<file path="src/rtl/adder_arbiter.sv">
// adder_arbiter: four requesters share one registered WL-bit unsigned adder (WL+1-bit sum).
// Latency: grant one cycle after the request is seen; odone and odata follow two cycles after it; one operation per 3 cycles.
// No backpressure: a requester holds ireq until its odone. Defining ADDER_ARBITER_FIXED_PRIO_EN selects fixed priority instead of round-robin.
module adder_arbiter #(
    parameter int WL = 4
) (
    input  logic            iCLK,
    input  logic            iRST,
    input  logic [3:0]      ireq,
    input  logic [4*WL-1:0] idata1,
    input  logic [4*WL-1:0] idata2,
    output logic [3:0]      ogrant,
    output logic [3:0]      odone,
    output logic [WL:0]     odata,
    output logic            obusy
);
    typedef enum logic [1:0] {
        IDLE = 2'd0,
        EXEC = 2'd1,
        DONE = 2'd2
    } state_t;

    state_t        state;
    state_t        state_nxt;
    logic          win_vld;
    logic [1:0]    win_idx;
    logic [1:0]    sel;
    logic [WL-1:0] opa;
    logic [WL-1:0] opb;

`ifdef ADDER_ARBITER_FIXED_PRIO_EN
    // Scanning from the top down leaves the lowest requesting index as winner.
    always_comb begin
        win_vld = 1'b0;
        win_idx = 2'd0;
        for (int k = 3; k >= 0; k--) begin
            if (ireq[k]) begin
                win_vld = 1'b1;
                win_idx = 2'(k);
            end
        end
    end
`else
    logic [1:0] ptr;
    logic [1:0] cand;

    always_comb begin
        win_vld = 1'b0;
        win_idx = 2'd0;
        cand    = ptr;
        for (int k = 0; k < 4; k++) begin
            cand = ptr + 2'(k);
            if (!win_vld && ireq[cand]) begin
                win_vld = 1'b1;
                win_idx = cand;
            end
        end
    end

    // The served requester drops to lowest priority once its operation retires.
    always_ff @(posedge iCLK or posedge iRST) begin
        if (iRST) begin
            ptr <= 2'd0;
        end else if (state == DONE) begin
            ptr <= sel + 2'd1;
        end
    end
`endif

    always_comb begin
        state_nxt = state;
        case (state)
            IDLE:    if (win_vld) state_nxt = EXEC;
            EXEC:    state_nxt = DONE;
            DONE:    state_nxt = IDLE;
            default: state_nxt = IDLE;
        endcase
    end

    always_ff @(posedge iCLK or posedge iRST) begin
        if (iRST) begin
            state <= IDLE;
        end else begin
            state <= state_nxt;
        end
    end

    assign opa   = idata1[sel*WL +: WL];
    assign opb   = idata2[sel*WL +: WL];
    assign obusy = (state != IDLE);

    always_ff @(posedge iCLK or posedge iRST) begin
        if (iRST) begin
            ogrant <= 4'b0000;
            odone  <= 4'b0000;
            odata  <= '0;
            sel    <= 2'd0;
        end else begin
            odone <= 4'b0000;
            case (state)
                IDLE: begin
                    if (win_vld) begin
                        sel    <= win_idx;
                        ogrant <= 4'b0001 << win_idx;
                    end
                end
                EXEC: begin
                    odata <= {1'b0, opa} + {1'b0, opb};
                    odone <= ogrant;
                end
                default: ogrant <= 4'b0000;
            endcase
        end
    end
endmodule

</file>
<file path="config.mk">
export PLATFORM = ihp-sg13g2
export DESIGN_NAME = adder_arbiter
export DESIGN_NICKNAME = d
export VERILOG_FILES = /design/src/rtl/adder_arbiter.sv
export SDC_FILE = /design/constraint.sdc
export NUM_CORES = 1
export LEC_CHECK = 0
export ABC_AREA = 1
export BUFFER_PORTS_ARGS = -buffer_cell sg13g2_buf_2
export CAP_MARGIN = 20
export CORE_UTILIZATION = 55
export DETAILED_ROUTE_END_ITERATION = 7
export GPL_TIMING_DRIVEN = 0
export PLACE_DENSITY = 0.87
export SYNTH_ARGS = -nofsm -noshare
export SYNTH_HDL_FRONTEND = slang
export SYNTH_SLANG_ARGS = --single-unit
</file>
<file path="constraint.sdc">
create_clock -name iCLK -period 1.6 [get_ports iCLK]
set_input_delay 0.48 -clock iCLK [delete_from_list [all_inputs] [get_ports iCLK]]
set_output_delay 0.48 -clock iCLK [all_outputs]
set_load 0.01 [all_outputs]
</file>
==> results.md, run 1 <==
* Outcome: finished, final reports clean
* Worst-Skew Late Latency at 180 ps
* GRT Residual Overflow at 0
* Pwr dens at 887 nW/um2
* Slowest stage cell, crit path: dfrbpq_1
* Worst-case vdd ir drop at 8220 uV
* Critical path's top delay family: simple AND/OR/NAND/NOR gates
* Req. time, crit path at 1660 ps
* Synthesized flop and latch total at 19
* Max-slew violations at 0
* Core Box Area at 3950 um2
* Sequential share of the synthesized area at 39.4%
* Largest net degree at the start of global routing at 9
* Clk sinks at 19
* Total wire length at 5.18 mm
* Starting DRT DRC Count at 60
* Clock Skews at 5.57 ps
* TritonCTS Buffers at 5
* Final ANT Viol Nets at 0
* Starting density of the core at 59.9%
* Nets at 283
* Longest Clk Path Bufs at 2
* Avg Cell Area, Syn at 13.3 um2
* Residual DRC count at 0
* Cell variety after synth at 27
* Mux contribution to synthesized area at 1.53%
* Setup TNS at 0 ps
* First-pass GRT wire length at 8.35 mm
* Max cap viols at 0
* Share of layout cells above drive strength 1 at 30.7%
* Top cell by count, worst path: nor2b_1
* Cells after synthesis at 178
* CTS tree: built
* Critical R2R Launch: sel[0]$_DFFE_PP0P_
* Count of final setup violators at 0
* Die height at 101 um
* Ports at 52
* XOR/XNOR share of the synthesized area at 3.68%
* Area Growth Syn to Fin at 24.6%
* Critical path's largest stage delay at 270 ps
* Pleak at 0.0829 uW
* Slew margin rel. at 91.1%
* Crit-path cells: inv_4 -> buf_8 -> buf_1 -> nand2_1 -> nand3_1 -> nand2_2 -> xor2_1 -> nor2b_1 -> nor2b_2 -> nor2b_1 -> nor3_1 -> nor2b_1
* Startpoint types: flip-flop
* Initial antenna violation count at 0
* Number of global-route vias before repair at 1,356
* H-tree levels at 2
* Compound-Gate Fraction of Synth Area at 9.82%
* Vias/cell at 5.44
* Crit path kind: reg2reg
* Pins over their fanout limit at 0
* Die ar. at 10,100 um2
* Via count at 1,328
* Placed Area at 2890 um2
* Syn nets at 216
* Worst setup EP type: flip-flop
* Cell Area, Synth at 2360 um2
* Least-Margin Pin Slew at 224 ps
* CTS root buf: buf_2
* Wire per inst at 21.2 um
* Crit path DAT at 1490 ps
* Final worst path period need at 1430 ps
* Hold Fails Final Rpt at 0
* Worst hold start: ogrant[2]$_DFFE_PP0P_
* Final instance area at 2950 um2
* GRT Util Overall at 7.60%
* Buffers & Inverters on Critical Path at 3
* First-pass DRT Iterations at 4
* Crit path from: sel[0]$_DFFE_PP0P_
* Post-CTS Repair Setup Buffers at 0
* RSZ-0062 raised after global routing: false
* Die X at 101 um
* Tcrit/Tclk final at 89.2%
* Clk slew on worst S/H paths at 60 ps
* Num rows at 16
* Worst hold path type: reg2reg
* Largest family of logic cells by synthesized area: simple AND/OR/NAND/NOR gates
* Max Freq at 0.701 GHz
* Antenna cells at 0
* Crit-path max FO at 8
* Simple logic cell fraction of the synthesized area at 37.7%
* Tapcell Cnt at 0
* Placer Congestion at 0.546
* IO buf count at 51
* Top FF cell, synth: dfrbpq_1
* DP HPWL at 4.44 mm
* Yosys warns at 1
==> cells in the final DEF, fill, tap and decap left out, drive strengths merged <==
master,count
nand3b,1
inv,15
nand2,57
and2,1
nor3,2
dfrbpq,19
nor2b,10
buf,70
o21ai,13
a21oi,12
xnor2,3
xor2,3
or3,1
mux2,2
nand3,14
nand2b,6
or2,1
nor2,14
==> area by class of cell <==
cell class	instances	area, um2
timing repair buffer	60	528
inverter	14	83.5
clock inverter	1	5.44
sequential	19	931
clock buffer	5	45.4
multi-input combinational	140	1250
buffer	5	103
fill	184	1000
==> registers in the layout (all words and copies together) (netlist names) <==
register  count
odata         5
odone         4
ogrant        4
ptr           2
sel           2
state         2
==> through the flow <==
step	std cells	utilization [%]	setup slack, ps	power (uW)	hold WS [ps]
2_1_floorplan	178	-	356	2080	294
3_3_place_gp	229	71.6	210	2330	278
3_5_place_dp	238	73.3	104	2450	280
4_1_cts	244	74.5	172	2610	295
5_1_grt	244	74.6	34.7	2810	310
6_report	244	74.6	174	2610	290
==> cell usage after synthesis (2+ instances only) <==
master	count	area, um2
nand2b_1	5	45.4
nor2b_1	9	81.6
nor2_2	3	32.7
inv_1	12	65.3
mux2_1	2	36.3
a21oi_1	11	99.8
nor2_1	11	79.8
dfrbpq_1	19	931
o21ai_1	13	118
nand2_1	53	385
xnor2_1	3	43.5
nand2_2	4	43.5
buf_8	4	94.3
xor2_1	3	43.5
nand3_1	14	127
==> final timing paths <==
| check | endpoint | slack (ps) | cells after the start |
|---|---|---|---|
| setup reg to reg | odata[4]$_DFFE_PP0P_ | 170 | 12 |
| hold reg to reg | odone[2]$_DFF_PP0_ | 290 | 1 |
| max in group asynchronous | ogrant[0]$_DFFE_PP0P_ | 590 | 4 |
| hold / removal | odone[2]$_DFF_PP0_ | 290 | 1 |
| setup / recovery | odata[4]$_DFFE_PP0P_ | 170 | 12 |
| min in group asynchronous | sel[1]$_DFFE_PP0P_ | 710 | 3 |
==> cells by family after synthesis <==
family,after synthesis
flip-flops,19
AO/OA/AOI/OAI,25
buffers and inverters,19
XOR/XNOR,6
AND/OR/NAND/NOR,107
multiplexers,2
==> metal layers <==
layer	track usage [%]	vias up	wire [um]
Metal5	0	-	0
Metal4	0	0	173
Metal3	11.3	40	2210
Metal2	20.2	574	2800
Metal1	-	714	-
==> where the power goes <==
part / internal, uW / switching, uW
sequential: 898 / 79.9
combinational: 670 / 804
clock: 64.0 / 95.6
==> repair_timing <==
item | CTS | global route
setup endpoints to repair | 0 | 1
hold buffers | 0 | 0
gates resized for setup | 0 | 1
Note: power is estimated with default switching activity, not from simulation.
==> run 2: changes to the inputs <==
Settings changed: ABC_AREA 1 to not set, CELL_PAD_IN_SITES_DETAIL_PLACEMENT set to 0, CELL_PAD_IN_SITES_GLOBAL_PLACEMENT set to 1, CORE_UTILIZATION 55 to 41, PLACE_DENSITY 0.87 to not set, PLACE_DENSITY_LB_ADDON set to 0.1.
==> run 2 against run 1 <==
- synthesized area decreased by 16%
- register-to-register slack about the same
- clock power increased by 7%
- critical path depth decreased by 5
- clock skew increased by 8.9 ps
- sequential power increased by 2.0%
- final area decreased by 13%
- final cell count decreased by 32%
- hold slack got worse by 4.8 ps
- power decreased by 17%
- setup slack about the same
- via count decreased by 31%
- critical path type unchanged
- largest cell class unchanged
==> results.md, run 2 <==
* Outcome: finished, final reports clean
* R2R depth at 7
* Most common cell after layout, fill and taps aside: buf_2
* Req. time, crit path at 1690 ps
* Vias/cell at 5.49
* CTS tree: built
* Placer Congestion at 0.473
* Startpoint types: flip-flop
* Placed Area at 2500 um2
* Tcrit/Tclk final at 89.1%
* Crit-path cells: buf_16 -> buf_2 -> mux4_1 -> a22oi_1 -> o21ai_1 -> and3_1 -> or3_1
* Post-CTS Repair Setup Buffers at 0
* Number of global-route vias before repair at 994
* Top flop regs: odata (5), odone (4), ogrant (4)
* Util after Layout at 54.2%
* Final Worst Setup Slack at 174 ps
* Post-synth top cells: dfrbpq_1 (19), nand2_1 (15), o21ai_1 (11)
* FF+latch area at 931 um2
* Max cap viols at 0
* Simple logic cell fraction of the synthesized area at 16.0%
* Nets at 206
* Ports at 52
* Count of final setup violators at 0
* Worst-case vdd ir drop at 7410 uV
* Num rows at 18
* Die ar. at 11,000 um2
* R2r setup slk at 170 ps
* Largest family of logic cells by synthesized area: multiplexers
* Worst hold start: odata[2]$_DFFE_PP0P_
* Max reg flops at 5
* Clock Skews at 14.5 ps
* Synth area leader: dfrbpq_1
* Hold EP: odata[2]$_DFFE_PP0P_
* Post-synth top area share at 46.7%
* Pins over their fanout limit at 0
* Syn nets at 142
* Die height at 105 um
* Max-slew violations at 0
* XOR/XNOR share of the synthesized area at 5.10%
* Crit path kind: reg2reg
* Yosys warns at 1
* Final worst path period need at 1430 ps
* Internal power at 1530 uW
* Residual DRC count at 0
* Fill cells at 265
* Worst setup EP type: flip-flop
* Pleak at 0.151 uW
* TritonCTS Buffers at 5
* Synthesized flop and latch total at 19
* H-tree levels at 2
* Critical R2R Launch: sel[0]$_DFFE_PP0P_
* Antenna cells at 0
* Avg Cell Area, Syn at 19.2 um2
* IO buf count at 51
* Final ANT Viol Nets at 0
* Clock Power Share at 8.0%
* Top FF cell, synth: dfrbpq_1
* Hold depth at 2
* Tapcell Cnt at 0
* Worst-Skew Late Latency at 200 ps
* Setup TNS at 0 ps
* GRT Residual Overflow at 0
* Area occupied by multi-input gates at 962 um2
* Most frequent cell after synthesis: dfrbpq_1
* Longest Clk Path Bufs at 2
* Critical path's largest stage delay at 310 ps
* DP HPWL at 3.53 mm
* Wire per inst at 25.0 um
* Final instance area at 2550 um2
* Starting DRT DRC Count at 18
* Combinational share of power at 45.8%
* Cell variety after synth at 24
* Clk slew on worst S/H paths at 60 ps
* First-pass DRT Iterations at 4
* Largest net degree at the start of global routing at 9
* CTS root buf: buf_2
* Worst hold path type: reg2reg
* Slowest stage cell, crit path: mux4_1
* Initial antenna violation count at 0
* RR Endpoint: odata[3]$_DFFE_PP0P_
* Sequential share of the synthesized area at 46.7%
* Area Growth Syn to Fin at 28.1%
* GRT Util Overall at 5.59%
* Starting density of the core at 42.4%
* Hold Fails Final Rpt at 0
* Cell Area, Synth at 1990 um2
* Pwr dens at 846 nW/um2
* Sw Ratio at 29.1%
* Mux contribution to synthesized area at 17.1%
* Commonest non-fill, non-tap cells in the layout: buf_2 (58), dfrbpq_1 (19), nand2_1 (15), o21ai_1 (11)
* Pre-CTS WS at 44.5 ps
* Least-Margin Pin Slew at 262 ps
* Sequential share of power at 46.2%
* Crit-path max FO at 8
* Crit path DAT at 1520 ps
* Cells after synthesis at 104
* First-pass GRT wire length at 6.42 mm
* Largest cells by area after synthesis: dfrbpq_1 (47%), mux4_1 (15%), nand2_1 (5.5%), o21ai_1 (5.0%), xnor2_1 (3.6%)
* Die X at 105 um
* Core Box Area at 4700 um2
* Slew margin rel. at 89.5%
* Max Freq at 0.701 GHz
* Most flops, register: odata
* Via count at 916
* Total wire length at 4.18 mm
* RSZ-0062 raised after global routing: false
* Compound-Gate Fraction of Synth Area at 10.0%
* Psw at 629 uW
* Share of layout cells above drive strength 1 at 35.3%
* Clk sinks at 19
-- run 2: cell count changes after synthesis, sizes merged, moves of 3 or more --
cell / before / now
a22oi: 0 / 3
nand2: 57 / 15
nand3: 14 / 1
and2: 1 / 6
inv: 14 / 7
nand2b: 6 / 3
mux4: 0 / 8
nor2: 14 / 7
nor2b: 10 / 0
a21oi: 12 / 3
-- run 2: layer usage --
metal | global-route usage, % | up-vias | wire, um
Metal2 | 15.4 | 390 | 2570
Metal4 | 0 | 0 | 24
Metal5 | 0 | - | 0
Metal1 | - | 518 | -
Metal3 | 7.98 | 8 | 1580
-- run 2: worst max path at each step --
stage,slack (ps),to,startpoint
detailed placement,40,odata[3]$_DFFE_PP0P_,sel[0]$_DFFE_PP0P_
global route,90,odata[3]$_DFFE_PP0P_,sel[0]$_DFFE_PP0P_
finish,170,odata[3]$_DFFE_PP0P_,sel[0]$_DFFE_PP0P_
global placement,240,odata[3]$_DFFE_PP0P_,idata2[8]
floorplan,380,odata[3]$_DFFE_PP0P_,idata2[8]
CTS,30,odata[3]$_DFFE_PP0P_,sel[0]$_DFFE_PP0P_
-- run 2: worst max-delay path, delay by kind of cell (launching register included) --
kind,cells,cell delay [ps]
AO/OA/AOI/OAI,2,240
multiplexers,1,310
buffers and inverters,2,280
flip-flops,1,260
AND/OR/NAND/NOR,2,230
-- run 2: area by class of cell --
cell class | instances | share of cell area, %
clock buffers | 5 | 1.78
repair buffers | 57 | 19.9
multi-input cells | 75 | 37.7
clock inverters | 1 | 0.213
plain buffers | 3 | 2.42
flip-flops and latches | 19 | 36.5
inverters | 7 | 1.49
-- run 2: stage by stage --
stage                     hold WS [ps]  total power [uW]  instances
final                              285              2160        167
after global routing               314              2310        167
after CTS                          290              2180        167
after detailed placement           276              2010        161
after global placement             272              1970        155
after floorplan                    263              1740        104
-- run 2: cell families (layout without fill, tap and decap cells) --
logic type	count (synthesis)	after routing
AND/OR/NAND/NOR	38	38
AO/OA/AOI/OAI	20	20
flip-flops	19	19
multiplexers	10	10
buffers and inverters	10	73
XOR/XNOR	7	7
-- run 2: power groups by stage --
stage | sequential, uW | clock [uW] | combinational, uW
after global placement | 1010 | 0 | 969
final | 998 | 172 | 990
after CTS | 1000 | 178 | 1000
after floorplan | 1020 | 0 | 723
after detailed placement | 1010 | 0 | 999
after global routing | 1020 | 197 | 1090
-- run 2: repair_timing --
item,4_1_cts,5_1_grt
gates resized for setup,0,1
hold buffers,0,0
endpoints found under the hold margin,0,0
endpoints found under the setup margin,0,2
==> run 3: changes to the inputs <==
Settings changed: MAX_ROUTING_LAYER set to Metal4, SETUP_SLACK_MARGIN set to 0.2.
==> run 3 against run 2 <==
- maximum frequency is 9.2% higher
- flip-flop and latch count unchanged
- wire length grew 0.55%
- critical path type unchanged
- critical endpoint unchanged
- largest cell class unchanged
==> results.md, run 3 (synthesized netlist as in run 2, its figures left out) <==
* Outcome: finished, final reports clean
* Clk slew on worst S/H paths at 60 ps
* Least-Margin Pin Slew at 262 ps
* Final worst path period need at 1310 ps
* Tapcell Cnt at 0
* Area occupied by multi-input gates at 962 um2
* Initial antenna violation count at 0
* Area Growth Syn to Fin at 29.1%
* Final ANT Viol Nets at 0
* Final Worst Setup Slack at 294 ps
* Max cap viols at 0
* Largest net degree at the start of global routing at 9
* Worst hold start: odata[2]$_DFFE_PP0P_
* Antenna cells at 0
* Pins over their fanout limit at 0
* Num rows at 18
* R2r setup slk at 290 ps
* GRT Residual Overflow at 0
* Total wire length at 4.20 mm
* Max Freq at 0.765 GHz
* CTS tree: built
* Final instance area at 2570 um2
* Setup TNS at 0 ps
* Via count at 917
* CTS Hold Bufs at 0
* Pre-CTS WS at 44.5 ps
* RSZ-0062 raised after global routing: false
* Placer Congestion at 0.584
* Pleak at 0.150 uW
* Clock Skews at 13.8 ps
* Count of final setup violators at 0
* TritonCTS Buffers at 5
* Residual DRC count at 0
* Die X at 105 um
* Longest Clk Path Bufs at 2
* Die ar. at 11,000 um2
* Tcrit/Tclk final at 81.7%
* Wire per inst at 24.9 um
* Hold Fails Final Rpt at 0
* CTS root buf: buf_2
* Most flops, register: odata
* First-pass GRT wire length at 6.46 mm
* FF+latch area at 933 um2
* Vias/cell at 5.43
* Max reg flops at 5
* Starting density of the core at 42.4%
* Crit-path max FO at 8
* IO buf count at 51
* Critical R2R Launch: sel[0]$_DFFE_PP0P_
* Req. time, crit path at 1690 ps
* Crit path kind: reg2reg
* Max-slew violations at 0
* GRT Util Overall at 7.84%
* Clk sinks at 19
* Crit path from: sel[0]$_DFFE_PP0P_
* DP HPWL at 3.53 mm
* Share of layout cells above drive strength 1 at 35.5%
* Placed Area at 2500 um2
* First-pass DRT Iterations at 4
* Crit path DAT at 1400 ps
* Util after Layout at 54.7%
* Die height at 105 um
* Worst setup EP type: flip-flop
* Worst hold path type: reg2reg
* Nets at 208
* Slew margin rel. at 89.5%
* Worst-case vdd ir drop at 7390 uV
* Startpoint types: flip-flop
* Worst-Skew Late Latency at 200 ps
* Number of global-route vias before repair at 1,003
* H-tree levels at 2
* Pwr dens at 847 nW/um2
* Fill cells at 265
* Commonest non-fill, non-tap cells in the layout: buf_2 (57), dfrbpq_1 (18), nand2_1 (15), o21ai_1 (11)
* Top flop regs: odata (5), odone (4), ogrant (4)
* Core Box Area at 4700 um2
* Starting DRT DRC Count at 17
* Most common cell after layout, fill and taps aside: buf_2
* Ports at 52
[run 3: changes by cell type in the layout (fill, tap and decap cells not counted)]
cell	change
dfrbpq_1	-1
buf_2	-1
buf_4	+1
dfrbpq_2	+1
buf_1	+2
[run 3: stage by stage]
| stage | hold slack, ps | power (uW) | cells |
|---|---|---|---|
| after floorplan | 263 | 1740 | 104 |
| after global placement | 272 | 1970 | 155 |
| after detailed placement | 276 | 2010 | 161 |
| after CTS | 290 | 2200 | 169 |
| after global routing | 314 | 2330 | 169 |
| final | 286 | 2180 | 169 |
[run 3: critical path, stage by stage, from the launching register on]
cell	delay, ps
dfrbpq_2	230
buf_16	90
buf_4	130
mux4_1	280
a22oi_1	120
o21ai_1	120
and3_1	110
or3_1	120
[run 3: path summary, 6_finish.rpt]
kind                                         endpoint  depth (start not counted)
worst max-delay path             odata[3]$_DFFE_PP0P_                          7
worst min-delay path             odata[2]$_DFFE_PP0P_                          2
worst max register to register   odata[3]$_DFFE_PP0P_                          7
worst min register to register   odata[2]$_DFFE_PP0P_                          2
max in group asynchronous       ogrant[2]$_DFFE_PP0P_                          5
min in group asynchronous        state[0]$_DFFE_PP0P_                          3
[run 3: cell type report]
type                            instances  share of cell area, %
Clock inverter                          1                  0.212
Buffer                                  3                   2.40
Multi-Input combinational cell         75                   37.4
Sequential cell                        19                   36.2
Timing Repair Buffer                   59                   20.5
Inverter                                7                   1.48
Clock buffer                            5                   1.76
[run 3: repair_timing]
action	in CTS	in global routing
setup endpoints to repair	4	2
gates cloned	0	0
setup buffers	2	0
resized for setup	2	1
[run 3: power by group]
| group | switching [uW] | internal (uW) |
|---|---|---|
| clock network | 109 | 64.2 |
| logic | 447 | 559 |
| registers | 78.1 | 921 |
[run 3: routing by layer]
| metal | routed length, um | global-route usage (%) |
|---|---|---|
| Metal5 | 0 | - |
| Metal2 | 2610 | 15.4 |
| Metal3 | 1570 | 8.02 |
| Metal4 | 21 | 0 |
